### src/rtl/spi_reg_sequencer_if.sv
// Purpose: link between the register sequencer and the sensor SPI transmit FSM.
//   master (sequencer side): drives control_bit/address/write_data/start_bit,
//                            receives read_data/write_complete/read_complete.
//   slave  (SPI FSM side)  : the reverse directions.
interface spi_reg_sequencer_if;
    logic       control_bit;     // 1 = write frame, 0 = read frame
    logic [6:0] address;         // register address for the frame
    logic [7:0] write_data;      // write payload
    logic       start_bit;       // level, high for the duration of a frame
    logic [7:0] read_data;       // read result, valid with read_complete
    logic       write_complete;  // sticky until the next frame starts
    logic       read_complete;   // sticky until the next frame starts

    modport master (
        output control_bit, address, write_data, start_bit,
        input  read_data, write_complete, read_complete
    );

    modport slave (
        input  control_bit, address, write_data, start_bit,
        output read_data, write_complete, read_complete
    );
endinterface

### src/rtl/spi_reg_sequencer.sv
// Purpose: plays a boot register table into the sensor SPI FSM (optionally verifying
//   each write with a readback), then serves single host register accesses.
//   Sole owner of start_bit.
// Ports:
//   FSM_Clk, reset        single clock, synchronous active-high reset
//   seq_start             pulse: play the table from index 0
//   tbl_index/tbl_entry   registered-ROM table port, entry {rw, addr[6:0], data[7:0]}
//   host_req/rw/addr/wdata, host_ack/host_rdata   host register access port
//   spi                   SPI FSM link (master side)
//   seq_busy/done/error, err_index                sequencer status
module spi_reg_sequencer #(
    parameter int unsigned TBL_LEN  = 32,
    parameter int unsigned IDX_W    = 5,
    parameter int unsigned VERIFY   = 1,
    parameter int unsigned TIMEOUT  = 128,
    parameter int unsigned GAP      = 4,
    parameter int unsigned RST_HOLD = 72
) (
    input  logic                    FSM_Clk,
    input  logic                    reset,
    input  logic                    seq_start,
    output logic [IDX_W-1:0]        tbl_index,
    input  logic [15:0]             tbl_entry,
    input  logic                    host_req,
    input  logic                    host_rw,
    input  logic [6:0]              host_addr,
    input  logic [7:0]              host_wdata,
    output logic                    host_ack,
    output logic [7:0]              host_rdata,
    spi_reg_sequencer_if.master     spi,
    output logic                    seq_busy,
    output logic                    seq_done,
    output logic                    seq_error,
    output logic [IDX_W-1:0]        err_index
);

    localparam int unsigned CNT_MAX_A = (TIMEOUT > RST_HOLD) ? TIMEOUT : RST_HOLD;
    localparam int unsigned CNT_MAX   = (CNT_MAX_A > GAP) ? CNT_MAX_A : GAP;
    localparam int unsigned CNT_W     = $clog2(CNT_MAX + 1);
    // Done flags are still sticky from the previous frame for a few cycles after start_bit rises.
    localparam int unsigned GUARD     = 3;

    typedef enum logic [3:0] {
        S_DRAIN,
        S_IDLE,
        S_FETCH,
        S_LOAD,
        S_XSTART,
        S_XWAIT,
        S_XGAP,
        S_CHECK,
        S_HOSTDONE
    } state_t;

    state_t             r_state;
    logic [CNT_W-1:0]   r_cnt;       // drain / frame / gap cycle counter
    logic [IDX_W-1:0]   r_idx;       // current table entry
    logic               r_is_host;   // current frame belongs to a host access
    logic               r_readback;  // current table frame is the verify read
    logic               r_abort;     // frame timed out, return to IDLE after the gap
    logic [7:0]         r_cap;       // read_data captured on the done edge
    logic               w_done;

    // The completion flag that matters depends on the frame direction.
    assign w_done = spi.control_bit ? spi.write_complete : spi.read_complete;

    // Sequencer FSM with registered outputs.
    always_ff @(posedge FSM_Clk) begin
        if (reset) begin
            r_state         <= S_DRAIN;
            r_cnt           <= '0;
            r_idx           <= '0;
            r_is_host       <= 1'b0;
            r_readback      <= 1'b0;
            r_abort         <= 1'b0;
            r_cap           <= '0;
            tbl_index       <= '0;
            host_ack        <= 1'b0;
            host_rdata      <= '0;
            spi.control_bit <= 1'b0;
            spi.address     <= '0;
            spi.write_data  <= '0;
            spi.start_bit   <= 1'b0;
            seq_busy        <= 1'b1;
            seq_done        <= 1'b0;
            seq_error       <= 1'b0;
            err_index       <= '0;
        end else begin
            host_ack <= 1'b0;
            case (r_state)
                // Let any frame interrupted by reset finish inside the SPI FSM.
                S_DRAIN: begin
                    if (r_cnt == CNT_W'(RST_HOLD - 1)) begin
                        r_cnt    <= '0;
                        seq_busy <= 1'b0;
                        r_state  <= S_IDLE;
                    end else begin
                        r_cnt <= r_cnt + CNT_W'(1);
                    end
                end

                // Table start takes priority over a simultaneous host request.
                S_IDLE: begin
                    if (seq_start) begin
                        r_idx      <= '0;
                        tbl_index  <= '0;
                        seq_done   <= 1'b0;
                        seq_error  <= 1'b0;
                        err_index  <= '0;
                        seq_busy   <= 1'b1;
                        r_is_host  <= 1'b0;
                        r_readback <= 1'b0;
                        r_abort    <= 1'b0;
                        r_state    <= S_FETCH;
                    end else if (host_req) begin
                        spi.control_bit <= host_rw;
                        spi.address     <= host_addr;
                        spi.write_data  <= host_wdata;
                        r_is_host       <= 1'b1;
                        r_readback      <= 1'b0;
                        r_abort         <= 1'b0;
                        r_state         <= S_XSTART;
                    end
                end

                // ROM output register loads during this cycle.
                S_FETCH: r_state <= S_LOAD;

                S_LOAD: begin
                    spi.control_bit <= tbl_entry[15];
                    spi.address     <= tbl_entry[14:8];
                    spi.write_data  <= tbl_entry[7:0];
                    r_state         <= S_XSTART;
                end

                S_XSTART: begin
                    spi.start_bit <= 1'b1;
                    r_cnt         <= '0;
                    r_state       <= S_XWAIT;
                end

                // r_cnt = cycles elapsed since start_bit rose, minus one.
                S_XWAIT: begin
                    if ((r_cnt >= CNT_W'(GUARD)) && w_done) begin
                        r_cap         <= spi.read_data;
                        spi.start_bit <= 1'b0;
                        r_cnt         <= '0;
                        r_state       <= S_XGAP;
                    end else if (r_cnt == CNT_W'(TIMEOUT - 1)) begin
                        spi.start_bit <= 1'b0;
                        r_cnt         <= '0;
                        r_abort       <= 1'b1;
                        seq_error     <= 1'b1;
                        if (!seq_error) begin
                            err_index <= r_is_host ? '0 : r_idx;
                        end
                        r_state       <= S_XGAP;
                    end else begin
                        r_cnt <= r_cnt + CNT_W'(1);
                    end
                end

                S_XGAP: begin
                    if (r_cnt == CNT_W'(GAP - 1)) begin
                        r_cnt <= '0;
                        if (r_abort) begin
                            if (!r_is_host) begin
                                seq_busy <= 1'b0;
                            end
                            r_state <= S_IDLE;
                        end else if (r_is_host) begin
                            r_state <= S_HOSTDONE;
                        end else begin
                            r_state <= S_CHECK;
                        end
                    end else begin
                        r_cnt <= r_cnt + CNT_W'(1);
                    end
                end

                // write_data still holds the written value during the verify read.
                S_CHECK: begin
                    if ((VERIFY != 0) && spi.control_bit && !r_readback) begin
                        spi.control_bit <= 1'b0;
                        r_readback      <= 1'b1;
                        r_state         <= S_XSTART;
                    end else if (r_readback && (r_cap != spi.write_data)) begin
                        r_readback <= 1'b0;
                        seq_error  <= 1'b1;
                        if (!seq_error) begin
                            err_index <= r_idx;
                        end
                        seq_busy   <= 1'b0;
                        r_state    <= S_IDLE;
                    end else if (r_idx == IDX_W'(TBL_LEN - 1)) begin
                        r_readback <= 1'b0;
                        seq_done   <= 1'b1;
                        seq_busy   <= 1'b0;
                        r_state    <= S_IDLE;
                    end else begin
                        r_readback <= 1'b0;
                        r_idx      <= r_idx + IDX_W'(1);
                        tbl_index  <= r_idx + IDX_W'(1);
                        r_state    <= S_FETCH;
                    end
                end

                S_HOSTDONE: begin
                    if (!spi.control_bit) begin
                        host_rdata <= r_cap;
                    end
                    host_ack <= 1'b1;
                    r_state  <= S_IDLE;
                end

                default: r_state <= S_IDLE;
            endcase
        end
    end

endmodule
### src/flat_wrapper.sv
// flat-port wrapper written by rule: the top's interface ports become plain ports
module spi_reg_sequencer_flat 
#(
    parameter int unsigned TBL_LEN  = 32,
    parameter int unsigned IDX_W    = 5,
    parameter int unsigned VERIFY   = 1,
    parameter int unsigned TIMEOUT  = 128,
    parameter int unsigned GAP      = 4,
    parameter int unsigned RST_HOLD = 72
)
  (FSM_Clk, reset, seq_start, tbl_index, tbl_entry, host_req, host_rw, host_addr, host_wdata, host_ack, host_rdata, seq_busy, seq_done, seq_error, err_index, spi_control_bit, spi_address, spi_write_data, spi_start_bit, spi_read_data, spi_write_complete, spi_read_complete);
  spi_reg_sequencer_if spi_i ();
  input  logic FSM_Clk;
  input  logic reset;
  input  logic seq_start;
  output logic [IDX_W-1:0] tbl_index;
  input  logic [15:0] tbl_entry;
  input  logic host_req;
  input  logic host_rw;
  input  logic [6:0] host_addr;
  input  logic [7:0] host_wdata;
  output logic host_ack;
  output logic [7:0] host_rdata;
  output logic seq_busy;
  output logic seq_done;
  output logic seq_error;
  output logic [IDX_W-1:0] err_index;
  output wire logic [$bits(spi_i.control_bit)-1:0] spi_control_bit;
  output wire logic [$bits(spi_i.address)-1:0] spi_address;
  output wire logic [$bits(spi_i.write_data)-1:0] spi_write_data;
  output wire logic [$bits(spi_i.start_bit)-1:0] spi_start_bit;
  input wire logic [$bits(spi_i.read_data)-1:0] spi_read_data;
  input wire logic [$bits(spi_i.write_complete)-1:0] spi_write_complete;
  input wire logic [$bits(spi_i.read_complete)-1:0] spi_read_complete;
  assign spi_control_bit = spi_i.control_bit;
  assign spi_address = spi_i.address;
  assign spi_write_data = spi_i.write_data;
  assign spi_start_bit = spi_i.start_bit;
  assign spi_i.read_data = spi_read_data;
  assign spi_i.write_complete = spi_write_complete;
  assign spi_i.read_complete = spi_read_complete;
  spi_reg_sequencer #(.TBL_LEN(TBL_LEN), .IDX_W(IDX_W), .VERIFY(VERIFY), .TIMEOUT(TIMEOUT), .GAP(GAP), .RST_HOLD(RST_HOLD)) u_core (.FSM_Clk(FSM_Clk), .reset(reset), .seq_start(seq_start), .tbl_index(tbl_index), .tbl_entry(tbl_entry), .host_req(host_req), .host_rw(host_rw), .host_addr(host_addr), .host_wdata(host_wdata), .host_ack(host_ack), .host_rdata(host_rdata), .spi(spi_i), .seq_busy(seq_busy), .seq_done(seq_done), .seq_error(seq_error), .err_index(err_index));
endmodule
### config.mk
export PLATFORM = ihp-sg13g2
export DESIGN_NAME = spi_reg_sequencer_flat
export DESIGN_NICKNAME = d
export VERILOG_FILES = /design/src/rtl/spi_reg_sequencer_if.sv /design/src/rtl/spi_reg_sequencer.sv /design/src/flat_wrapper.sv
export SDC_FILE = /design/constraint.sdc
export NUM_CORES = 1
export LEC_CHECK = 0
export BUFFER_PORTS_ARGS = -buffer_cell sg13g2_buf_4
export CAP_MARGIN = 40
export CORE_MARGIN = 30
export CORE_UTILIZATION = 34
export DETAILED_ROUTE_END_ITERATION = 16
export PLACE_DENSITY_LB_ADDON = 0.15
export SYNTH_ARGS = -nofsm -noshare
export SYNTH_HDL_FRONTEND = slang
export SYNTH_SLANG_ARGS = --single-unit
### constraint.sdc
create_clock -name FSM_Clk -period 2.3 [get_ports FSM_Clk]
set_clock_uncertainty 0.2 [all_clocks]
set_input_delay 0.345 -clock FSM_Clk [delete_from_list [all_inputs] [get_ports FSM_Clk]]
set_output_delay 0.345 -clock FSM_Clk [all_outputs]
set_load 0.02 [all_outputs]
### ihp-sg13g2_excerpts/config.mk
# Excerpt of ihp-sg13g2/config.mk
# A value set with ?= is a default, which the design's own settings replace.
export DONT_USE_CELLS += \
sg13g2_lgcp_1 \
sg13g2_sighold \
sg13g2_slgcp_1 \
sg13g2_dfrbp_2
export IO_PLACER_V ?= Metal2
export IO_PLACER_H ?= Metal3
export MIN_ROUTING_LAYER    ?= Metal2
export MAX_ROUTING_LAYER    ?= Metal5
### ihp-sg13g2_excerpts/tech.lef
# Excerpt of ihp-sg13g2/lef/sg13g2_tech.lef
LAYER Metal1
  TYPE ROUTING ;
  DIRECTION HORIZONTAL ;
  PITCH 0.42 ;
  WIDTH 0.16 ;
END Metal1
LAYER Metal2
  TYPE ROUTING ;
  DIRECTION VERTICAL ;
  PITCH 0.48 ;
  WIDTH 0.20 ;
END Metal2
LAYER Metal3
  TYPE ROUTING ;
  DIRECTION HORIZONTAL ;
  PITCH 0.42 ;
  WIDTH 0.20 ;
END Metal3
LAYER Metal4
  TYPE ROUTING ;
  DIRECTION VERTICAL ;
  PITCH 0.48 ;
  WIDTH 0.20 ;
END Metal4
LAYER Metal5
  TYPE ROUTING ;
  DIRECTION HORIZONTAL ;
  PITCH 0.42 ;
  WIDTH 0.20 ;
END Metal5
# Excerpt of ihp-sg13g2/lef/sg13g2_stdcell.lef
SITE CoreSite
  CLASS CORE ;
  SIZE 0.48 BY 3.78 ;
END CoreSite
### ihp-sg13g2_excerpts/setRC.tcl
# Excerpt of ihp-sg13g2/setRC.tcl
# Resistance in kohm and capacitance in pF, per um of wire. Final timing uses extracted values instead.
set_layer_rc -layer Metal2 -resistance 2.53519E-03 -capacitance 1.69121E-04
set_layer_rc -layer Metal3 -resistance 1.54329E-03 -capacitance 1.82832E-04
set_layer_rc -layer Metal4 -resistance 6.31424E-04 -capacitance 1.66454E-04
set_layer_rc -layer Metal5 -resistance 6.84051E-04 -capacitance 8.57431E-05
set_wire_rc -signal -resistance 2.07259E-03 -capacitance 1.73072E-04
set_wire_rc -clock -resistance 2.48603E-03 -capacitance 1.44812E-04
### ihp-sg13g2_excerpts/cells.lib
/* Parts of the Liberty data used for synthesis and timing (excerpt, values as in the source). It
   holds, for a selection of cell families, the type with the most total area after synthesis (run
   1). It also covers part of the worst setup path after synthesis (run 1). Delay tables are given
   for some arcs of that path. Other cells, attributes and tables are omitted. */
/* ihp-sg13g2/lib/sg13g2_stdcell_typ_1p20V_25C.lib */
library (sg13g2_stdcell_typ_1p20V_25C) {
  delay_model : table_lookup;
  capacitive_load_unit (1,pf);
  leakage_power_unit : "1pW";
  time_unit : "1ns";
  voltage_unit : "1V";
  nom_temperature : 25;
  nom_voltage : 1.2;
  operating_conditions (sg13g2_stdcell_typ_1p20V_25C) {
    process : 1;
    temperature : 25;
    voltage : 1.2;
  }
  lu_table_template (TIMING_DELAY_7x7ds1) {
    variable_1 : input_net_transition;
    variable_2 : total_output_net_capacitance;
  }
  cell (sg13g2_a21oi_1) {
    area : 9.072;
    cell_leakage_power : 114.477;
    pin (Y) {
      direction : "output";
      function : "!((A1*A2)+B1)";
    }
    pin (A1) {
      direction : "input";
      capacitance : 0.00301392;
      rise_capacitance : 0.00298592;
      fall_capacitance : 0.00304192;
    }
    pin (A2) {
      direction : "input";
      capacitance : 0.00304949;
      rise_capacitance : 0.00309582;
      fall_capacitance : 0.00300316;
    }
    pin (B1) {
      direction : "input";
      capacitance : 0.00287829;
      rise_capacitance : 0.0029488;
      fall_capacitance : 0.00280779;
    }
  }
  cell (sg13g2_buf_8) {
    area : 23.5872;
    pin (X) {
      direction : "output";
      function : "A";
      timing () {
        related_pin : "A";
        timing_sense : positive_unate;
        timing_type : combinational;
        cell_rise (TIMING_DELAY_7x7ds1) {
          index_1 ("0.0186, 0.0966, 0.174, 0.3294, 0.6408, 1.263, 2.5074");
          index_2 ("0.001, 0.1872, 0.312, 0.5184, 0.864, 1.44, 2.4");
          values ( \
            "0.0558704, 0.128711, 0.172578, 0.244419, 0.365035, 0.565099, 0.898737", \
            "0.0936785, 0.167695, 0.211413, 0.283443, 0.403843, 0.604508, 0.938082", \
            "0.118276, 0.194256, 0.23788, 0.309986, 0.430223, 0.630608, 0.964049", \
            "0.153844, 0.234287, 0.277558, 0.348997, 0.468887, 0.668695, 1.00243", \
            "0.202884, 0.292883, 0.335451, 0.406911, 0.526009, 0.725633, 1.05896", \
            "0.269509, 0.377137, 0.419155, 0.489546, 0.608051, 0.806617, 1.13888", \
            "0.359444, 0.487487, 0.536873, 0.606497, 0.725066, 0.923544, 1.25452" \
          );
        }
      }
    }
    pin (A) {
      direction : "input";
      capacitance : 0.00856578;
      rise_capacitance : 0.00870885;
      fall_capacitance : 0.00842272;
    }
  }
  cell (sg13g2_dfrbpq_1) {
    area : 48.9888;
    cell_leakage_power : 510.516;
    pin (Q) {
      direction : "output";
      function : "IQ";
      timing () {
        related_pin : "CLK";
        timing_sense : non_unate;
        timing_type : rising_edge;
        cell_fall (TIMING_DELAY_7x7ds1) {
          index_1 ("0.0186, 0.0966, 0.174, 0.3294, 0.6408, 1.263, 2.5074");
          index_2 ("0.001, 0.0234, 0.039, 0.0648, 0.108, 0.18, 0.3");
          values ( \
            "0.154285, 0.209118, 0.243731, 0.300859, 0.396453, 0.555453, 0.820278", \
            "0.191894, 0.246853, 0.281603, 0.338701, 0.434144, 0.593605, 0.857955", \
            "0.217177, 0.272107, 0.306819, 0.363899, 0.459339, 0.618299, 0.883161", \
            "0.253708, 0.308658, 0.343414, 0.400468, 0.495945, 0.654813, 0.919667", \
            "0.304544, 0.359502, 0.394272, 0.451322, 0.546755, 0.705678, 0.97054", \
            "0.373717, 0.428682, 0.463415, 0.520528, 0.615938, 0.774976, 1.03977", \
            "0.460282, 0.51517, 0.549932, 0.607023, 0.702482, 0.861511, 1.12629" \
          );
        }
      }
    }
    pin (CLK) {
      direction : "input";
      capacitance : 0.00276968;
      rise_capacitance : 0.00296935;
      fall_capacitance : 0.00253673;
    }
    pin (D) {
      direction : "input";
      capacitance : 0.00141962;
      rise_capacitance : 0.00140953;
      fall_capacitance : 0.00142972;
    }
    pin (RESET_B) {
      direction : "input";
      capacitance : 0.00508666;
      rise_capacitance : 0.00509659;
      fall_capacitance : 0.00507838;
    }
    ff (IQ,IQN) {
      clear : "RESET_B'";
      clocked_on : "CLK";
      next_state : "D";
    }
  }
  cell (sg13g2_mux2_1) {
    area : 18.144;
    cell_leakage_power : 246.339;
    pin (X) {
      direction : "output";
      function : "(!S*A0)+(S*A1)";
    }
    pin (A0) {
      direction : "input";
      capacitance : 0.00278055;
      rise_capacitance : 0.00282301;
      fall_capacitance : 0.00273808;
    }
    pin (A1) {
      direction : "input";
      capacitance : 0.00288461;
      rise_capacitance : 0.0029269;
      fall_capacitance : 0.00284232;
    }
    pin (S) {
      direction : "input";
      capacitance : 0.00505031;
      rise_capacitance : 0.00509659;
      fall_capacitance : 0.00500403;
    }
  }
  cell (sg13g2_nand3b_1) {
    area : 12.7008;
    pin (Y) {
      direction : "output";
      function : "!(!A_N*B*C)";
      timing () {
        related_pin : "C";
        timing_sense : negative_unate;
        timing_type : combinational;
        cell_fall (TIMING_DELAY_7x7ds1) {
          index_1 ("0.0186, 0.0966, 0.174, 0.3294, 0.6408, 1.263, 2.5074");
          index_2 ("0.001, 0.0234, 0.039, 0.0648, 0.108, 0.18, 0.3");
          values ( \
            "0.0602347, 0.196311, 0.289526, 0.443685, 0.701302, 1.13078, 1.84671", \
            "0.0852217, 0.226951, 0.320666, 0.475036, 0.733121, 1.16292, 1.87931", \
            "0.10193, 0.253028, 0.347963, 0.502714, 0.761096, 1.19073, 1.90678", \
            "0.125252, 0.297875, 0.3982, 0.556315, 0.81563, 1.24579, 1.96327", \
            "0.156048, 0.372453, 0.48493, 0.655241, 0.923731, 1.35708, 2.07363", \
            "0.194118, 0.488339, 0.623842, 0.820704, 1.115, 1.57035, 2.29791", \
            "0.252543, 0.653643, 0.835225, 1.07949, 1.42691, 1.93549, 2.71271" \
          );
        }
      }
    }
    pin (A_N) {
      direction : "input";
      capacitance : 0.00222256;
      rise_capacitance : 0.00225252;
      fall_capacitance : 0.00219259;
    }
    pin (B) {
      direction : "input";
      capacitance : 0.00297309;
      rise_capacitance : 0.00307879;
      fall_capacitance : 0.00286738;
    }
    pin (C) {
      direction : "input";
      capacitance : 0.00298984;
      rise_capacitance : 0.00311115;
      fall_capacitance : 0.00286853;
    }
  }
  cell (sg13g2_nor2_1) {
    area : 7.2576;
    cell_leakage_power : 82.9235;
    pin (Y) {
      direction : "output";
      function : "!(A+B)";
    }
    pin (A) {
      direction : "input";
      capacitance : 0.00304068;
      rise_capacitance : 0.00301218;
      fall_capacitance : 0.00306918;
    }
    pin (B) {
      direction : "input";
      capacitance : 0.00291906;
      rise_capacitance : 0.00299277;
      fall_capacitance : 0.00284534;
    }
  }
  cell (sg13g2_o21ai_1) {
    area : 9.072;
    cell_leakage_power : 126.64;
    pin (Y) {
      direction : "output";
      function : "!((A1+A2)*B1)";
    }
    pin (A1) {
      direction : "input";
      capacitance : 0.00337155;
      rise_capacitance : 0.00346418;
      fall_capacitance : 0.00327892;
    }
    pin (A2) {
      direction : "input";
      capacitance : 0.0033406;
      rise_capacitance : 0.00352754;
      fall_capacitance : 0.00315366;
    }
    pin (B1) {
      direction : "input";
      capacitance : 0.00320963;
      rise_capacitance : 0.00329962;
      fall_capacitance : 0.00311964;
    }
  }
}
# [Word-level counts from Yosys, hierarchy flattened]
# Index checks and enable logic that the tools add are counted.
# W data, S select, Z words.
[word_totals] regBits=62 in_bits=46 out_inout_bits=39 elab_cells=153
[op_classes] n_addsub=2 magnitude_cmp=1 n_eq_ne=33 muxes=71 bitwise=1 n_reduce_logical=28
[op_table] op="$mux W5" count=11
[op_table] op="$mux W8" count=6
[op_table] op="$mux W4" count=10
[op_table] op="$pmux W4 S8" count=1
[op_table] op="$pmux W8 S4" count=1
[op_table] op="$mux W1" count=28
[op_table] op="$ne A2 B2 Y1 const B" count=10
[op_table] op="$eq A4 B3 Y1 const B" count=4
[op_table] op="$eq A8 B7 Y1 const B" count=2
[op_table] op="$pmux W8 S2" count=1
[op_table] op="$reduce_and A8 Y1" count=2
[op_table] op="$pmux W5 S3" count=1
[op_table] op="$mux W7" count=2
[op_table] op="$ne A2 B1 Y1 const B" count=7
[op_table] op="$pmux W7 S2" count=1
[op_table] op="$reduce_and A4 Y1" count=3
[op_table] op="$pmux W5 S2" count=1
[op_table] op="$reduce_and A2 Y1" count=5
[op_table] op="$reduce_and A5 Y1" count=2
[op_table] op="$reduce_bool A2 Y1" count=5
[op_table] op="$add A8 B1 Y8 const B" count=1
[op_table] op="$eq A4 B2 Y1 const B" count=2
[op_table] op="$eq A8 B2 Y1 const B" count=1
[op_table] op="$ge A8 B2 Y1 const B" count=1
[op_table] op="19 further kinds" count=28

# [Longest topological paths before layout]
# Gate-level depths: netlist (run 1).
[depth] depth_word=5 ltp_mapped=9 depth_no_buf=6

# [Worst setup path before layout (run 1)]
# OpenSTA, ideal clock, no wires.
[synth_path] path_type="flip-flop to flip-flop" startpoint="register u_core.r_cnt[5]" endpoint="register u_core.err_index[2]" setup_time_ns=0.122 t_arrival_ns=1.284 t_required_ns=1.978 setup_slack_ns=0.694 stages_incl_launch_ff=9 n_path_buf=2 synth_period_minus_slack_ns=1.606 path_cell_list="dfrbpq_1 nor4_2 nand3b_1 and4_1 buf_8 nor4_2 and3_1 buf_8 mux2_1"
[synth_between] elab_chain_cells=4 elab_cells_between_ends=6 cone_classes="order compare (1); eq/ne (3); reduce/logical (2)"
[synth_rtl] element="start, declared" line="spi_reg_sequencer.sv:56" rtl="logic [CNT_W-1:0] r_cnt;"
[synth_rtl] element="start signal, assigned" line="spi_reg_sequencer.sv:98" rtl="r_cnt <= r_cnt + CNT_W'(1);"
[synth_rtl] element="start signal, assigned" line="spi_reg_sequencer.sv:159" rtl="r_cnt <= r_cnt + CNT_W'(1);"
[synth_rtl] element="start signal, assigned" line="spi_reg_sequencer.sv:177" rtl="r_cnt <= r_cnt + CNT_W'(1);"
[synth_rtl] element="$ge A8 B2 Y1" line="spi_reg_sequencer.sv:144" rtl="if ((r_cnt >= CNT_W'(GUARD)) && w_done) begin"
[synth_rtl] element="$logic_and A1 B1 Y1" line="spi_reg_sequencer.sv:144"
[synth_rtl] element="$ne A2 B2 Y1 (no source line)"
[synth_rtl] element="$reduce_and A8 Y1 (no source line) (*)"
[synth_rtl] element="end signal, assigned" line="spi_reg_sequencer.sv:155" rtl="err_index <= r_is_host ? '0 : r_idx;"
[synth_rtl] element="end signal, assigned" line="spi_reg_sequencer.sv:191" rtl="err_index <= r_idx;"
[synth_rtl] element="end, declared" line="spi_reg_sequencer.sv:34" rtl="output logic [IDX_W-1:0] err_index"
# Every way passes the cells marked *; elsewhere a longest branch is shown, timed or not.
# A chain may end at the register's enable or synchronous reset.

# [Final worst setup path (run 1)]
# Ends and elaborated chain as after synthesis.

# [Use of the excerpt's cells after synthesis (run 1)]
[synth_cells_by_type] cell_type="dfrbpq_1" count=62 area_um2=3037.3
[synth_cells_by_type] cell_type="mux2_1" count=29 area_um2=526.2
[synth_cells_by_type] cell_type="nor2_1" count=60 area_um2=435.5
[synth_cells_by_type] cell_type="a21oi_1" count=28 area_um2=254.0
[synth_cells_by_type] cell_type="o21ai_1" count=26 area_um2=235.9
[synth_cells_by_type] cell_type="buf_8" count=6 area_um2=141.5
[synth_cells_by_type] cell_type="nand3b_1" count=6 area_um2=76.2
[synth_cells_by_type] cell_type="types not in the excerpt (29)" count=180 area_um2=1768.9
[synth_cells_by_type] cell_type="total" count=397 area_um2=6475.5

# [Slew, load and delay along the worst setup path after synthesis (run 1)]
# OpenSTA, ideal clock, no wires.
[synth_launch] path_type="flip-flop to flip-flop" launch_clock_arrival_ns=0.0000
[synth_path_arcs] cell_type="dfrbpq_1" arc="CLK -> Q" edges="rise -> fall" in_slew_ns=0.0000 fanout=4 load_pF=0.0169 cell_delay_ns=0.1843
[synth_path_arcs] cell_type="nor4_2" arc="A -> Y" edges="fall -> rise" in_slew_ns=0.0602 fanout=2 load_pF=0.0062 cell_delay_ns=0.1561
[synth_path_arcs] cell_type="nand3b_1" arc="C -> Y" edges="rise -> fall" in_slew_ns=0.1178 fanout=5 load_pF=0.0140 cell_delay_ns=0.1739
[synth_path_arcs] cell_type="and4_1" arc="C -> X" edges="fall -> fall" in_slew_ns=0.1447 fanout=1 load_pF=0.0084 cell_delay_ns=0.1483
[synth_path_arcs] cell_type="buf_8" arc="A -> X" edges="fall -> fall" in_slew_ns=0.0416 fanout=9 load_pF=0.0459 cell_delay_ns=0.0898
[synth_path_arcs] cell_type="nor4_2" arc="A -> Y" edges="fall -> rise" in_slew_ns=0.0332 fanout=2 load_pF=0.0056 cell_delay_ns=0.1439
[synth_path_arcs] cell_type="and3_1" arc="B -> X" edges="rise -> rise" in_slew_ns=0.1118 fanout=1 load_pF=0.0087 cell_delay_ns=0.1606
[synth_path_arcs] cell_type="buf_8" arc="A -> X" edges="rise -> rise" in_slew_ns=0.0549 fanout=5 load_pF=0.0255 cell_delay_ns=0.0831
[synth_path_arcs] cell_type="mux2_1" arc="S -> X" edges="rise -> fall" in_slew_ns=0.0278 fanout=1 load_pF=0.0014 cell_delay_ns=0.1438
[synth_path_end] t_arrival_ns=1.2839 t_required_ns=1.9782 setup_slack_ns=0.6944

==> run_summary.xml, run 1 <==
<?xml version="1.0" encoding="UTF-8"?>
<metrics>
  <group name="global_routing">
    <metric name="wire_length_of_the_first_global_routing_pass" unit="mm">23.0</metric>
    <metric name="grt_antenna_before_repair" unit="">0</metric>
    <metric name="grt_pass1_vias" unit="">3288</metric>
    <metric name="grt.overflow.total" unit="">0</metric>
    <metric name="grt_util_all_layers" unit="%">5.24</metric>
    <metric name="grt_start_max_net_pins" unit="">17</metric>
  </group>
  <group name="routing">
    <metric name="detailroute.wirelength.metal4" unit="um">98</metric>
    <metric name="wl_metal2" unit="mm">8.49</metric>
    <metric name="route.detailed.drc" unit="">0</metric>
    <metric name="vias_per_cell" unit="">5.37</metric>
    <metric name="finalWirelength" unit="mm">14.9</metric>
    <metric name="ant_nets" unit="">0</metric>
    <metric name="drt_iter0_drcs" unit="">131</metric>
    <metric name="drt_pass1_iterations" unit="">4</metric>
    <metric name="dr_total_vias" unit="">3118</metric>
    <metric name="wl_metal3" unit="mm">6.33</metric>
    <metric name="avgRoutedWirePerCell" unit="um">25.7</metric>
  </group>
  <group name="sta">
    <metric name="rsz0062_at_grt" unit="">false</metric>
    <metric name="max_freq" unit="MHz">584</metric>
    <metric name="period_utilization" unit="%">74.4</metric>
    <metric name="final_max_slew_viol_count" unit="">0</metric>
    <metric name="timing_worst_slew_pin_value" unit="ps">284</metric>
    <metric name="setup_violations" unit="">0</metric>
    <metric name="final_total_negative_setup_slack" unit="ps">0</metric>
    <metric name="relSlewSlack" unit="%">88.7</metric>
    <metric name="final.min_clock_period" unit="ps">1710</metric>
    <metric name="pins_over_their_fanout_limit" unit="">1</metric>
    <metric name="timing.final.hold_violations" unit="">0</metric>
  </group>
  <group name="logic_synthesis">
    <metric name="ys_seq_area_share" unit="%">46.9</metric>
    <metric name="post_syn_instances" unit="">397</metric>
    <metric name="syn-mean-instance-area" unit="um2">16.3</metric>
    <metric name="yosys.area_share.simple" unit="%">27.2</metric>
    <metric name="synth_comb_area_leader" unit="">simple AND/OR/NAND/NOR gates</metric>
    <metric name="synth-warning-count" unit="">1</metric>
    <metric name="ys_seq_elements" unit="">62</metric>
    <metric name="synth.area.mux_share" unit="%">8.43</metric>
    <metric name="synthDistinctLibCells" unit="">36</metric>
    <metric name="post_synth_xor_area_fraction" unit="%">2.91</metric>
    <metric name="syn_area" unit="mm2">0.00648</metric>
    <metric name="synth_compound_gate_area_share" unit="%">9.72</metric>
  </group>
  <group name="floorplan">
    <metric name="placementRows" unit="">36</metric>
    <metric name="coreArea" unit="mm2">0.0187</metric>
    <metric name="top_level_i_o_count" unit="">85</metric>
    <metric name="die_area" unit="mm2">0.0392</metric>
    <metric name="dieWidth" unit="um">198</metric>
    <metric name="num_tap_cells" unit="">0</metric>
    <metric name="floorplan.initialDensity" unit="%">34.5</metric>
    <metric name="die_height" unit="um">198</metric>
  </group>
  <group name="cells_and_area">
    <metric name="most_common_cell_after_layout_fill_and_taps_aside" unit="">sg13g2_buf_4</metric>
    <metric name="multi_input_comb_area" unit="mm2">0.00313</metric>
    <metric name="layout.cells.most_common_list" unit="">sg13g2_buf_4, sg13g2_dfrbpq_1, sg13g2_tiehi</metric>
    <metric name="finish.instance_area" unit="mm2">0.00873</metric>
    <metric name="regArea" unit="mm2">0.00304</metric>
    <metric name="design.final.nets" unit="">627</metric>
    <metric name="post_route_cells_drive_above_1_share" unit="%">19.6</metric>
    <metric name="syn2layout_area_growth" unit="%">34.8</metric>
    <metric name="insertedDiodeCount" unit="">0</metric>
    <metric name="num-fill-cells" unit="">1138</metric>
  </group>
  <group name="critical_path">
    <metric name="largest_fanout_on_the_critical_path" unit="">5</metric>
    <metric name="crit_path_start_kind" unit="">register</metric>
    <metric name="worst-setup-path-type" unit="">register to register</metric>
    <metric name="cp-end-kind" unit="">register</metric>
    <metric name="crit_path_start" unit="">u_core.r_cnt[5]</metric>
    <metric name="timing.rr.start" unit="">u_core.r_cnt[5]</metric>
    <metric name="ff2ff_setup_slack" unit="ps">590</metric>
    <metric name="crit_required" unit="ps">2320</metric>
    <metric name="crit_arrival" unit="ps">1730</metric>
  </group>
  <group name="pwr">
    <metric name="p_sw" unit="mW">0.359</metric>
    <metric name="p_per_area" unit="mW/mm2">275</metric>
    <metric name="power_leakage" unit="nW">674</metric>
    <metric name="power.internal" unit="mW">2.05</metric>
    <metric name="p_total" unit="mW">2.40</metric>
    <metric name="comb_power_share" unit="%">4.1</metric>
    <metric name="p_sw_share" unit="%">14.9</metric>
    <metric name="clock_power_share" unit="%">35.1</metric>
    <metric name="irDropWorstVdd" unit="mV">5.32</metric>
    <metric name="seq_power_share" unit="%">60.8</metric>
  </group>
  <group name="clock_network">
    <metric name="clock_tree.htree_level_count" unit="">4</metric>
    <metric name="tritoncts_num_sinks" unit="">62</metric>
    <metric name="clock_latency" unit="ps">330</metric>
    <metric name="cts_tree" unit="">done</metric>
    <metric name="tritoncts.num_buffers" unit="">17</metric>
    <metric name="worst_setup_hold_path_clk_slew" unit="ps">30</metric>
    <metric name="ctsRootBufferMaster" unit="">sg13g2_buf_4</metric>
    <metric name="cts_setup_buffers" unit="">0</metric>
    <metric name="cts.path.max_buffers" unit="">2</metric>
  </group>
  <group name="run_status">
    <metric name="status" unit="">complete, but fails checks</metric>
    <metric name="failing_checks" unit="">max-fanout violations</metric>
  </group>
  <group name="min_path">
    <metric name="hp-start" unit="">spi_read_data[7]</metric>
    <metric name="kind_of_path_behind_the_tightest_hold_check" unit="">primary input to register</metric>
  </group>
  <group name="place">
    <metric name="place_hpwl" unit="mm">11.9</metric>
    <metric name="gpl.final_weighted_congestion" unit="">0.528</metric>
    <metric name="post_placement_cell_area" unit="mm2">0.00807</metric>
    <metric name="numPortBuffers" unit="">84</metric>
  </group>
  <group name="flow_run">
    <metric name="cap_viol_max_count" unit="">0</metric>
  </group>
</metrics>
-- layout make-up --
class                           count  area share, %
Multi-Input combinational cell    304           35.8
Sequential cell                    62           34.8
Timing Repair Buffer              126           19.1
Tie cell                           62           5.15
Clock buffer                       17           4.49
Inverter                            8          0.499
Clock inverter                      2          0.125
-- state kept, by name, summed over array words and instances (netlist names) --
name	cells
u_core.seq_busy	1
u_core.r_abort	1
u_core.spi.address	7
u_core.spi.start_bit	1
u_core.seq_error	1
u_core.r_is_host	1
u_core.seq_done	1
u_core.host_rdata	8
u_core.host_ack	1
u_core.r_cnt	8
u_core.spi.control_bit	1
u_core.r_idx	5
u_core.spi.write_data	8
u_core.r_state	4
u_core.err_index	5
u_core.r_cap	8
u_core.r_readback	1
-- routing by layer --
layer,vias up,part of all wire (%),global-route usage (%)
Metal3,37,42,7.99
Metal1,1711,-,-
Metal5,-,0,0
Metal2,1370,57,13.5
Metal4,0,0.66,0
-- power by group through the flow --
stage                     sequential, mW  combinational [mW]  clock [mW]
final                               1.46              0.0990       0.843
after global routing                1.46               0.108       0.914
after CTS                           1.46              0.0984       0.871
after detailed placement            1.48              0.0803           0
after global placement              1.48              0.0802           0
after floorplan                     1.48              0.0342           0
-- timing repair --
item | in CTS | in global routing
gates resized for setup | 0 | 0
hold buffers | 16 | 0
hold endpoints to repair | 16 | 0
-- through the flow --
| stage | instances | util, % | setup slack (ps) | hold WS [ps] |
|---|---|---|---|---|
| 2_1_floorplan | 458 | - | 694 | 81.7 |
| 3_3_place_gp | 546 | 43.0 | 632 | 88.4 |
| 3_5_place_dp | 546 | 43.0 | 608 | 89.2 |
| 4_1_cts | 581 | 46.6 | 606 | 50.7 |
| 5_1_grt | 581 | 46.6 | 490 | 41.5 |
| 6_report | 581 | 46.6 | 588 | 73.6 |
-- synthesized netlist by cell type --
library cell / n / share of area [%]
sg13g2_dfrbpq_1: 62 / 47
sg13g2_nor2_1: 60 / 6.7
sg13g2_mux2_1: 29 / 8.1
sg13g2_a21oi_1: 28 / 3.9
sg13g2_o21ai_1: 26 / 3.6
sg13g2_nand2_1: 23 / 2.6
sg13g2_nor3_1: 23 / 3.2
sg13g2_nor2b_1: 18 / 2.5
sg13g2_and2_1: 15 / 2.1
sg13g2_buf_1: 15 / 1.7
sg13g2_nand2b_1: 12 / 1.7
sg13g2_nand3_1: 10 / 1.4
sg13g2_xnor2_1: 9 / 2.0
sg13g2_inv_1: 8 / 0.67
sg13g2_buf_8: 6 / 2.2
sg13g2_nand3b_1: 6 / 1.2
sg13g2_a21o_1: 5 / 0.98
sg13g2_and4_1: 5 / 1.1
sg13g2_nor2b_2: 5 / 0.98
sg13g2_nand4_1: 4 / 0.67
sg13g2_xor2_1: 4 / 0.90
sg13g2_a22oi_1: 3 / 0.50
sg13g2_a221oi_1: 2 / 0.45
sg13g2_and2_2: 2 / 0.34
sg13g2_and3_1: 2 / 0.39
sg13g2_nor4_1: 2 / 0.34
sg13g2_nor4_2: 2 / 0.67
sg13g2_or2_1: 2 / 0.28
sg13g2_or4_1: 2 / 0.45
sg13g2_a21oi_2: 1 / 0.22
sg13g2_buf_2: 1 / 0.14
sg13g2_mux2_2: 1 / 0.31
sg13g2_nand2_2: 1 / 0.17
sg13g2_nand2b_2: 1 / 0.22
sg13g2_or3_1: 1 / 0.20
sg13g2_tiehi: 1 / 0.11
-- cells by family (layout without fill, tap and decap cells) --
family          after synthesis  after routing
flops                        62             62
mux                          30             30
compound gates               65             65
other cells                   1             62
buf+inv                      30            153
simple gates                196            196
xor+xnor                     13             13
-- final timing paths --
| check | to | cells after the start |
|---|---|---|
| max reg2reg | u_core.err_index[2] | 6 |
| min reg2reg | u_core.seq_done | 2 |
| min | u_core.r_cap[7] | 3 |
| max | u_core.err_index[2] | 6 |
-- critical path, stage by stage (launching register included) --
cell             delay [ps]
sg13g2_dfrbpq_1         210
sg13g2_nor4_2           170
sg13g2_nand3b_1         210
sg13g2_and4_1           170
sg13g2_nor4_2           190
sg13g2_and3_1           260
sg13g2_mux2_1           190
Note: power is estimated with default switching activity, not from simulation.
==> inputs of run 2 (changes only) <==
--- a/config.mk
+++ b/config.mk
@@ -5,6 +5,7 @@
 export SDC_FILE = /design/constraint.sdc
 export NUM_CORES = 1
 export LEC_CHECK = 0
+export ABC_AREA = 1
 export BUFFER_PORTS_ARGS = -buffer_cell sg13g2_buf_4
 export CAP_MARGIN = 40
 export CORE_MARGIN = 30
==> constraint.sdc (replaced) <==
create_clock -name FSM_Clk -period 1.5 [get_ports FSM_Clk]
set_clock_uncertainty 0.2 [all_clocks]
set_input_delay 0.225 -clock FSM_Clk [delete_from_list [all_inputs] [get_ports FSM_Clk]]
set_output_delay 0.225 -clock FSM_Clk [all_outputs]
set_load 0.02 [all_outputs]
==> run 2 against run 1 <==
- the flow still finishes with violations (max-fanout violations)
- global-route usage rose by 0.45 points
- clock power rose by 53%
- sequential share of layout area fell by 2.8 points
- first-iteration DRC count rose by 12%
- sequential power rose by 80%
- total power rose by 120%
- critical path type unchanged
==> run_summary.xml, run 2 <==
<?xml version="1.0" encoding="UTF-8"?>
<metrics>
  <group name="run_status">
    <metric name="status" unit="">complete, but fails checks</metric>
    <metric name="failing_checks" unit="">max-fanout violations</metric>
  </group>
  <group name="sta">
    <metric name="pins_over_their_fanout_limit" unit="">1</metric>
    <metric name="relSlewSlack" unit="%">89.3</metric>
    <metric name="final_total_negative_setup_slack" unit="ps">0</metric>
    <metric name="rsz0062_at_grt" unit="">true</metric>
    <metric name="timing_worst_slew_pin_value" unit="ps">268</metric>
    <metric name="final.min_clock_period" unit="ps">1450</metric>
    <metric name="timing.final.hold_violations" unit="">0</metric>
    <metric name="setup_violations" unit="">0</metric>
    <metric name="period_utilization" unit="%">97.0</metric>
    <metric name="max_freq" unit="MHz">688</metric>
    <metric name="final_max_slew_viol_count" unit="">0</metric>
  </group>
  <group name="logic_synthesis">
    <metric name="ys_seq_elements" unit="">62</metric>
    <metric name="yosys.area_share.simple" unit="%">24.4</metric>
    <metric name="post_syn_instances" unit="">448</metric>
    <metric name="syn_area" unit="mm2">0.00628</metric>
    <metric name="synth_comb_area_leader" unit="">simple AND/OR/NAND/NOR gates</metric>
    <metric name="top_reg_cell_synth" unit="">sg13g2_dfrbpq_1</metric>
    <metric name="syn-mean-instance-area" unit="um2">14.0</metric>
    <metric name="ys_seq_area_share" unit="%">48.4</metric>
    <metric name="post_synth_xor_area_fraction" unit="%">1.39</metric>
    <metric name="synth_top_cells_by_area" unit="">sg13g2_dfrbpq_1, sg13g2_a21oi_1, sg13g2_nand2_1</metric>
    <metric name="synthDistinctLibCells" unit="">26</metric>
    <metric name="yosysTopAreaCell" unit="">sg13g2_dfrbpq_1</metric>
    <metric name="most_frequently_used_cell_type_in_the_post_synthesis_netlist" unit="">sg13g2_nand2_1</metric>
    <metric name="netlist_top_cells_count" unit="">sg13g2_nand2_1, sg13g2_dfrbpq_1, sg13g2_inv_1</metric>
    <metric name="synth-warning-count" unit="">1</metric>
    <metric name="synth_compound_gate_area_share" unit="%">18.1</metric>
    <metric name="synth_top_cell_area_share" unit="%">48.4</metric>
    <metric name="synth.area.mux_share" unit="%">0</metric>
  </group>
  <group name="clock_network">
    <metric name="tritoncts.num_buffers" unit="">17</metric>
    <metric name="worst_setup_hold_path_clk_slew" unit="ps">30</metric>
    <metric name="clock_tree.htree_level_count" unit="">4</metric>
    <metric name="cts_tree" unit="">done</metric>
    <metric name="clock_latency" unit="ps">330</metric>
    <metric name="cts.path.max_buffers" unit="">2</metric>
    <metric name="ctsRootBufferMaster" unit="">sg13g2_buf_4</metric>
    <metric name="tritoncts_num_sinks" unit="">62</metric>
  </group>
  <group name="pwr">
    <metric name="p_total" unit="mW">5.33</metric>
    <metric name="power_leakage" unit="nW">582</metric>
    <metric name="clock_power_share" unit="%">24.1</metric>
    <metric name="comb_power_share" unit="%">26.6</metric>
    <metric name="seq_power_share" unit="%">49.2</metric>
    <metric name="p_sw" unit="mW">1.35</metric>
    <metric name="irDropWorstVdd" unit="mV">11.7</metric>
    <metric name="p_per_area" unit="mW/mm2">560</metric>
    <metric name="power.internal" unit="mW">3.98</metric>
    <metric name="p_sw_share" unit="%">25.4</metric>
  </group>
  <group name="floorplan">
    <metric name="die_area" unit="mm2">0.0384</metric>
    <metric name="floorplan.initialDensity" unit="%">35.1</metric>
    <metric name="coreArea" unit="mm2">0.0179</metric>
    <metric name="top_level_i_o_count" unit="">85</metric>
    <metric name="die_height" unit="um">196</metric>
    <metric name="placementRows" unit="">35</metric>
    <metric name="dieWidth" unit="um">196</metric>
    <metric name="num_tap_cells" unit="">0</metric>
  </group>
  <group name="global_routing">
    <metric name="grt_pass1_vias" unit="">3808</metric>
    <metric name="grt_antenna_before_repair" unit="">0</metric>
    <metric name="grt_util_all_layers" unit="%">5.69</metric>
    <metric name="wire_length_of_the_first_global_routing_pass" unit="mm">24.8</metric>
    <metric name="grt_start_max_net_pins" unit="">17</metric>
    <metric name="grt.overflow.total" unit="">0</metric>
  </group>
  <group name="critical_path">
    <metric name="cp-end-kind" unit="">register</metric>
    <metric name="crit_path_start_kind" unit="">register</metric>
    <metric name="largest_fanout_on_the_critical_path" unit="">5</metric>
    <metric name="crit_required" unit="ps">1510</metric>
    <metric name="worst-setup-path-type" unit="">register to register</metric>
    <metric name="crit_arrival" unit="ps">1460</metric>
  </group>
  <group name="routing">
    <metric name="dr_total_vias" unit="">3681</metric>
    <metric name="drt_pass1_iterations" unit="">4</metric>
    <metric name="route.detailed.drc" unit="">0</metric>
    <metric name="finalWirelength" unit="mm">16.0</metric>
    <metric name="ant_nets" unit="">0</metric>
    <metric name="vias_per_cell" unit="">5.23</metric>
    <metric name="drt_iter0_drcs" unit="">147</metric>
    <metric name="avgRoutedWirePerCell" unit="um">22.7</metric>
  </group>
  <group name="cells_and_area">
    <metric name="regArea" unit="mm2">0.00305</metric>
    <metric name="layout.cells.non_filler" unit="">704</metric>
    <metric name="layout.cells.most_common_list" unit="">sg13g2_buf_4, sg13g2_tiehi, sg13g2_nand2_1, sg13g2_inv_1, sg13g2_dfrbpq_1</metric>
    <metric name="num-fill-cells" unit="">1059</metric>
    <metric name="post_route_cells_drive_above_1_share" unit="%">23.2</metric>
    <metric name="syn2layout_area_growth" unit="%">51.8</metric>
    <metric name="multi_input_comb_area" unit="mm2">0.00284</metric>
    <metric name="design.final.nets" unit="">750</metric>
    <metric name="most_common_cell_after_layout_fill_and_taps_aside" unit="">sg13g2_buf_4</metric>
    <metric name="insertedDiodeCount" unit="">0</metric>
  </group>
  <group name="flow_run">
    <metric name="cap_viol_max_count" unit="">0</metric>
  </group>
  <group name="place">
    <metric name="place_hpwl" unit="mm">12.3</metric>
    <metric name="gpl.final_weighted_congestion" unit="">0.532</metric>
    <metric name="numPortBuffers" unit="">84</metric>
    <metric name="dp_cells" unit="">628</metric>
  </group>
  <group name="min_path">
    <metric name="kind_of_path_behind_the_tightest_hold_check" unit="">register to register</metric>
  </group>
</metrics>
run 2: changes by cell type after synthesis, moves of 7 or more:
cell / change
sg13g2_nand4_1: +10
sg13g2_inv_1: +53
sg13g2_and2_1: -14
sg13g2_a21o_1: +10
sg13g2_o21ai_1: +17
sg13g2_a21oi_1: +26
sg13g2_nor3_1: -12
sg13g2_nor2_1: -14
sg13g2_nor2b_1: -14
sg13g2_nor2_2: +7
sg13g2_nand2_1: +40
sg13g2_mux2_1: -29
sg13g2_nand2b_1: -9
run 2: metal layers:
layer | share of wire [%] | global-route usage [%] | vias to the layer above | wire [um]
Metal1 | - | - | 1982 | -
Metal2 | 55 | 14.3 | 1643 | 8820
Metal3 | 43 | 8.90 | 56 | 6840
Metal4 | 2.0 | 0.182 | 0 | 313
Metal5 | 0 | 0 | - | 0
run 2: cells by family (layout without fill, tap and decap cells):
kind of cell | count (synthesis) | after routing
other | 1 | 62
flip-flops | 62 | 62
buffers and inverters | 80 | 275
AO/OA/AOI/OAI | 118 | 118
AND/OR/NAND/NOR | 181 | 181
XOR/XNOR | 6 | 6
run 2: timing repair:
item                       4_1_cts  5_1_grt
hold endpoints to repair        29        0
setup buffers                    0       15
hold buffers                    42        0
setup endpoints to repair        0       41
gates resized for setup          0       31
run 2: final cells by class:
type / count / area share (%)
Clock buffer: 17 / 4.11
Clock inverter: 2 / 0.114
Inverter: 68 / 4.13
Tie cell: 62 / 4.72
Timing Repair Buffer: 188 / 25.1
Sequential cell: 62 / 32.0
Multi-Input combinational cell: 305 / 29.8
run 2: through the flow:
step | setup slack (ps) | area [um2] | util [%] | hold slack, ps
final | 45.7 | 9530 | 53.2 | 87.9
after global routing | -12.9 | 9530 | 53.2 | 111
after CTS | 23.8 | 9320 | 52.0 | 95.4
after detailed placement | 37.8 | 8230 | 45.9 | 85.0
after global placement | 58.1 | 8230 | 45.9 | 79.4
after floorplan | 116 | 6720 | - | 80.2
run 2: critical path, cell delays in order (launching register included):
cell             delay (ps)
sg13g2_dfrbpq_2         200
sg13g2_inv_4             40
sg13g2_nand2_2           80
sg13g2_nor2_2           130
sg13g2_buf_1            100
sg13g2_nand2_1           40
sg13g2_nor2_1           100
sg13g2_inv_1            130
sg13g2_nand2_2           90
sg13g2_buf_2             90
sg13g2_o21ai_1           50
sg13g2_nor2b_1           60
run 2: power groups by stage:
| stage | Sequential, mW | Clock (mW) | Combinational, mW |
|---|---|---|---|
| final | 2.63 | 1.29 | 1.42 |
| after global routing | 2.64 | 1.39 | 1.58 |
| after global placement | 2.64 | 0 | 1.26 |
| after CTS | 2.62 | 1.33 | 1.35 |
| after floorplan | 2.69 | 0 | 0.682 |
| after detailed placement | 2.64 | 0 | 1.27 |
run 2: path summary, 6_finish.rpt:
path / depth (start not counted) / end / slack, ps / start
worst max-delay path: 11 / u_core.r_idx[1] / 50 / u_core.r_state[3]
worst min register to register: 2 / u_core.host_rdata[5] / 90 / u_core.host_rdata[5]
worst min-delay path: 2 / u_core.host_rdata[5] / 90 / u_core.host_rdata[5]
worst max register to register: 11 / u_core.r_idx[1] / 50 / u_core.r_state[3]
==> inputs of run 3 (changes only) <==
--- a/config.mk
+++ b/config.mk
@@ -10,6 +10,7 @@
 export CAP_MARGIN = 40
 export CORE_MARGIN = 30
 export CORE_UTILIZATION = 34
+export CTS_BUF_LIST = sg13g2_buf_8
 export DETAILED_ROUTE_END_ITERATION = 16
 export PLACE_DENSITY_LB_ADDON = 0.15
 export SYNTH_ARGS = -nofsm -noshare
==> run 3 against run 2 <==
- the run still ends with max-fanout violations unresolved
- sequential power hardly changed
- setup slack better by 15 ps
- largest power group unchanged
- sequential cell count stayed put
- first-iteration DRC count is 20% higher
- register-to-register slack better by 20 ps
- cell area is 6.4% lower
- via count is 5.4% lower
==> run_summary.xml, run 3 (synthesized netlist as in run 2, its figures left out) <==
<?xml version="1.0" encoding="UTF-8"?>
<metrics>
  <group name="pwr">
    <metric name="power_leakage" unit="nW">608</metric>
    <metric name="p_sw_share" unit="%">25.1</metric>
    <metric name="p_total" unit="mW">5.27</metric>
    <metric name="irDropWorstVdd" unit="mV">12.0</metric>
    <metric name="p_sw" unit="mW">1.32</metric>
    <metric name="p_per_area" unit="mW/mm2">591</metric>
    <metric name="clock_power_share" unit="%">24.7</metric>
    <metric name="comb_power_share" unit="%">25.4</metric>
    <metric name="seq_power_share" unit="%">49.8</metric>
    <metric name="power.internal" unit="mW">3.95</metric>
  </group>
  <group name="sta">
    <metric name="period_utilization" unit="%">95.9</metric>
    <metric name="final.min_clock_period" unit="ps">1440</metric>
    <metric name="final_max_slew_viol_count" unit="">0</metric>
    <metric name="pins_over_their_fanout_limit" unit="">1</metric>
    <metric name="timing_worst_slew_pin_value" unit="ps">262</metric>
    <metric name="relSlewSlack" unit="%">89.5</metric>
    <metric name="worst_slack_on_hold_paths" unit="ps">15.3</metric>
    <metric name="timing.final.hold_violations" unit="">0</metric>
    <metric name="max_freq" unit="MHz">695</metric>
    <metric name="rsz0062_at_grt" unit="">true</metric>
    <metric name="setup_violations" unit="">0</metric>
    <metric name="postLayoutSetupSlackWorst" unit="ps">61.1</metric>
    <metric name="final_total_negative_setup_slack" unit="ps">0</metric>
  </group>
  <group name="routing">
    <metric name="vias_per_cell" unit="">5.24</metric>
    <metric name="ant_nets" unit="">0</metric>
    <metric name="route.detailed.drc" unit="">0</metric>
    <metric name="drt_pass1_iterations" unit="">4</metric>
    <metric name="dr_total_vias" unit="">3482</metric>
    <metric name="avgRoutedWirePerCell" unit="um">22.5</metric>
    <metric name="finalWirelength" unit="mm">14.9</metric>
    <metric name="drt_iter0_drcs" unit="">176</metric>
  </group>
  <group name="global_routing">
    <metric name="grt_util_all_layers" unit="%">5.39</metric>
    <metric name="grt_start_max_net_pins" unit="">17</metric>
    <metric name="grt.overflow.total" unit="">0</metric>
    <metric name="wire_length_of_the_first_global_routing_pass" unit="mm">23.6</metric>
    <metric name="grt_pass1_vias" unit="">3690</metric>
    <metric name="grt_antenna_before_repair" unit="">0</metric>
  </group>
  <group name="cells_and_area">
    <metric name="layout.cells.non_filler" unit="">665</metric>
    <metric name="post_route_cells_drive_above_1_share" unit="%">23.8</metric>
    <metric name="most_common_cell_after_layout_fill_and_taps_aside" unit="">sg13g2_buf_4</metric>
    <metric name="insertedDiodeCount" unit="">0</metric>
    <metric name="layout.cells.most_common_list" unit="">sg13g2_buf_4, sg13g2_tiehi, sg13g2_nand2_1, sg13g2_inv_1, sg13g2_dfrbpq_1</metric>
    <metric name="syn2layout_area_growth" unit="%">42.0</metric>
    <metric name="utilization" unit="%">49.8</metric>
    <metric name="design.final.nets" unit="">711</metric>
    <metric name="finish.instance_area" unit="mm2">0.00892</metric>
  </group>
  <group name="clock_network">
    <metric name="clock_tree.htree_level_count" unit="">4</metric>
    <metric name="cts.path.max_buffers" unit="">2</metric>
    <metric name="worst_setup_hold_path_clk_slew" unit="ps">30</metric>
    <metric name="tritoncts.num_buffers" unit="">17</metric>
    <metric name="ctsRootBufferMaster" unit="">sg13g2_buf_8</metric>
    <metric name="tritoncts_num_sinks" unit="">62</metric>
    <metric name="clock_latency" unit="ps">220</metric>
    <metric name="cts_tree" unit="">done</metric>
  </group>
  <group name="place">
    <metric name="numPortBuffers" unit="">84</metric>
    <metric name="gpl.final_weighted_congestion" unit="">0.532</metric>
    <metric name="dp_worst_setup_slack" unit="ps">37.8</metric>
    <metric name="place_hpwl" unit="mm">12.3</metric>
    <metric name="dp_cells" unit="">628</metric>
    <metric name="post_placement_cell_area" unit="mm2">0.00823</metric>
  </group>
  <group name="run_status">
    <metric name="failing_checks" unit="">max-fanout violations</metric>
    <metric name="status" unit="">complete, but fails checks</metric>
  </group>
  <group name="critical_path">
    <metric name="crit_family" unit="">simple AND/OR/NAND/NOR gates</metric>
    <metric name="crit_arrival" unit="ps">1340</metric>
    <metric name="cp-end-kind" unit="">register</metric>
    <metric name="cp_num_cells" unit="">11</metric>
    <metric name="crit_path_start_kind" unit="">register</metric>
    <metric name="crit_path_cell_trace" unit="">inv_4 &gt; nand2_2 &gt; nor2_2 &gt; buf_1 &gt; nand2_1 &gt; nor2_1 &gt; inv_1 &gt; nand2_2 &gt; buf_2 &gt; o21ai_1 &gt; nor2b_1</metric>
    <metric name="cpMaxStageDelayCell" unit="">sg13g2_dfrbpq_2</metric>
    <metric name="worst_path_most_repeated_cell" unit="">sg13g2_nand2_2</metric>
    <metric name="crit_required" unit="ps">1400</metric>
    <metric name="timing.critical_path.buf_inv" unit="">4</metric>
    <metric name="largest_fanout_on_the_critical_path" unit="">5</metric>
    <metric name="reg2reg_depth" unit="">11</metric>
    <metric name="worst-setup-path-type" unit="">register to register</metric>
    <metric name="critical-path-max-stage-delay" unit="ps">200</metric>
  </group>
  <group name="min_path">
    <metric name="kind_of_path_behind_the_tightest_hold_check" unit="">primary input to register</metric>
    <metric name="min_delay_path_depth" unit="">3</metric>
  </group>
  <group name="floorplan">
    <metric name="coreArea" unit="mm2">0.0179</metric>
    <metric name="die_area" unit="mm2">0.0384</metric>
    <metric name="num_tap_cells" unit="">0</metric>
    <metric name="dieWidth" unit="um">196</metric>
    <metric name="top_level_i_o_count" unit="">85</metric>
    <metric name="floorplan.initialDensity" unit="%">35.1</metric>
    <metric name="die_height" unit="um">196</metric>
    <metric name="placementRows" unit="">35</metric>
  </group>
  <group name="flow_run">
    <metric name="cap_viol_max_count" unit="">0</metric>
  </group>
</metrics>
[run 3: layout make-up]
| type | instances | area (um2) |
|---|---|---|
| Fill cell | 1104 | 8990 |
| Inverter | 68 | 392 |
| Clock buffer | 17 | 401 |
| Multi-Input combinational cell | 305 | 2810 |
| Tie cell | 62 | 450 |
| Timing Repair Buffer | 149 | 1800 |
| Clock inverter | 2 | 10.9 |
| Sequential cell | 62 | 3050 |
[run 3: path summary, 6_finish.rpt]
check | from | to | slack, ps
max | u_core.r_state[3] | u_core.r_idx[1] | 60
min | spi_read_data[0] | u_core.r_cap[0] | 20
max reg2reg | u_core.r_state[3] | u_core.r_idx[1] | 60
min reg2reg | u_core.host_rdata[5] | u_core.host_rdata[5] | 90
[run 3: per-layer routing]
metal	GRT usage [%]	wire length [um]
Metal2	13.1	8110
Metal5	0	0
Metal3	8.89	6640
Metal4	0	193
[run 3: worst reg2reg max path, stage delays in order (launching register included)]
cell,delay (ps)
sg13g2_dfrbpq_2,200
sg13g2_inv_4,40
sg13g2_nand2_2,80
sg13g2_nor2_2,130
sg13g2_buf_1,100
sg13g2_nand2_1,40
sg13g2_nor2_1,100
sg13g2_inv_1,130
sg13g2_nand2_2,90
sg13g2_buf_2,100
sg13g2_o21ai_1,50
sg13g2_nor2b_1,60
[run 3: what timing repair did]
action | in CTS | in global routing
endpoints found under the hold margin | 11 | 0
resized for setup | 0 | 26
hold buffers | 8 | 0
setup endpoints to repair | 0 | 41
setup buffers | 0 | 10
[run 3: power groups by stage]
| stage | sequential (mW) | combinational [mW] | clock [mW] |
|---|---|---|---|
| final | 2.63 | 1.34 | 1.30 |
| after global routing | 2.65 | 1.50 | 1.40 |
| after CTS | 2.62 | 1.29 | 1.34 |
| after detailed placement | 2.64 | 1.27 | 0 |
| after global placement | 2.64 | 1.26 | 0 |
| after floorplan | 2.69 | 0.682 | 0 |
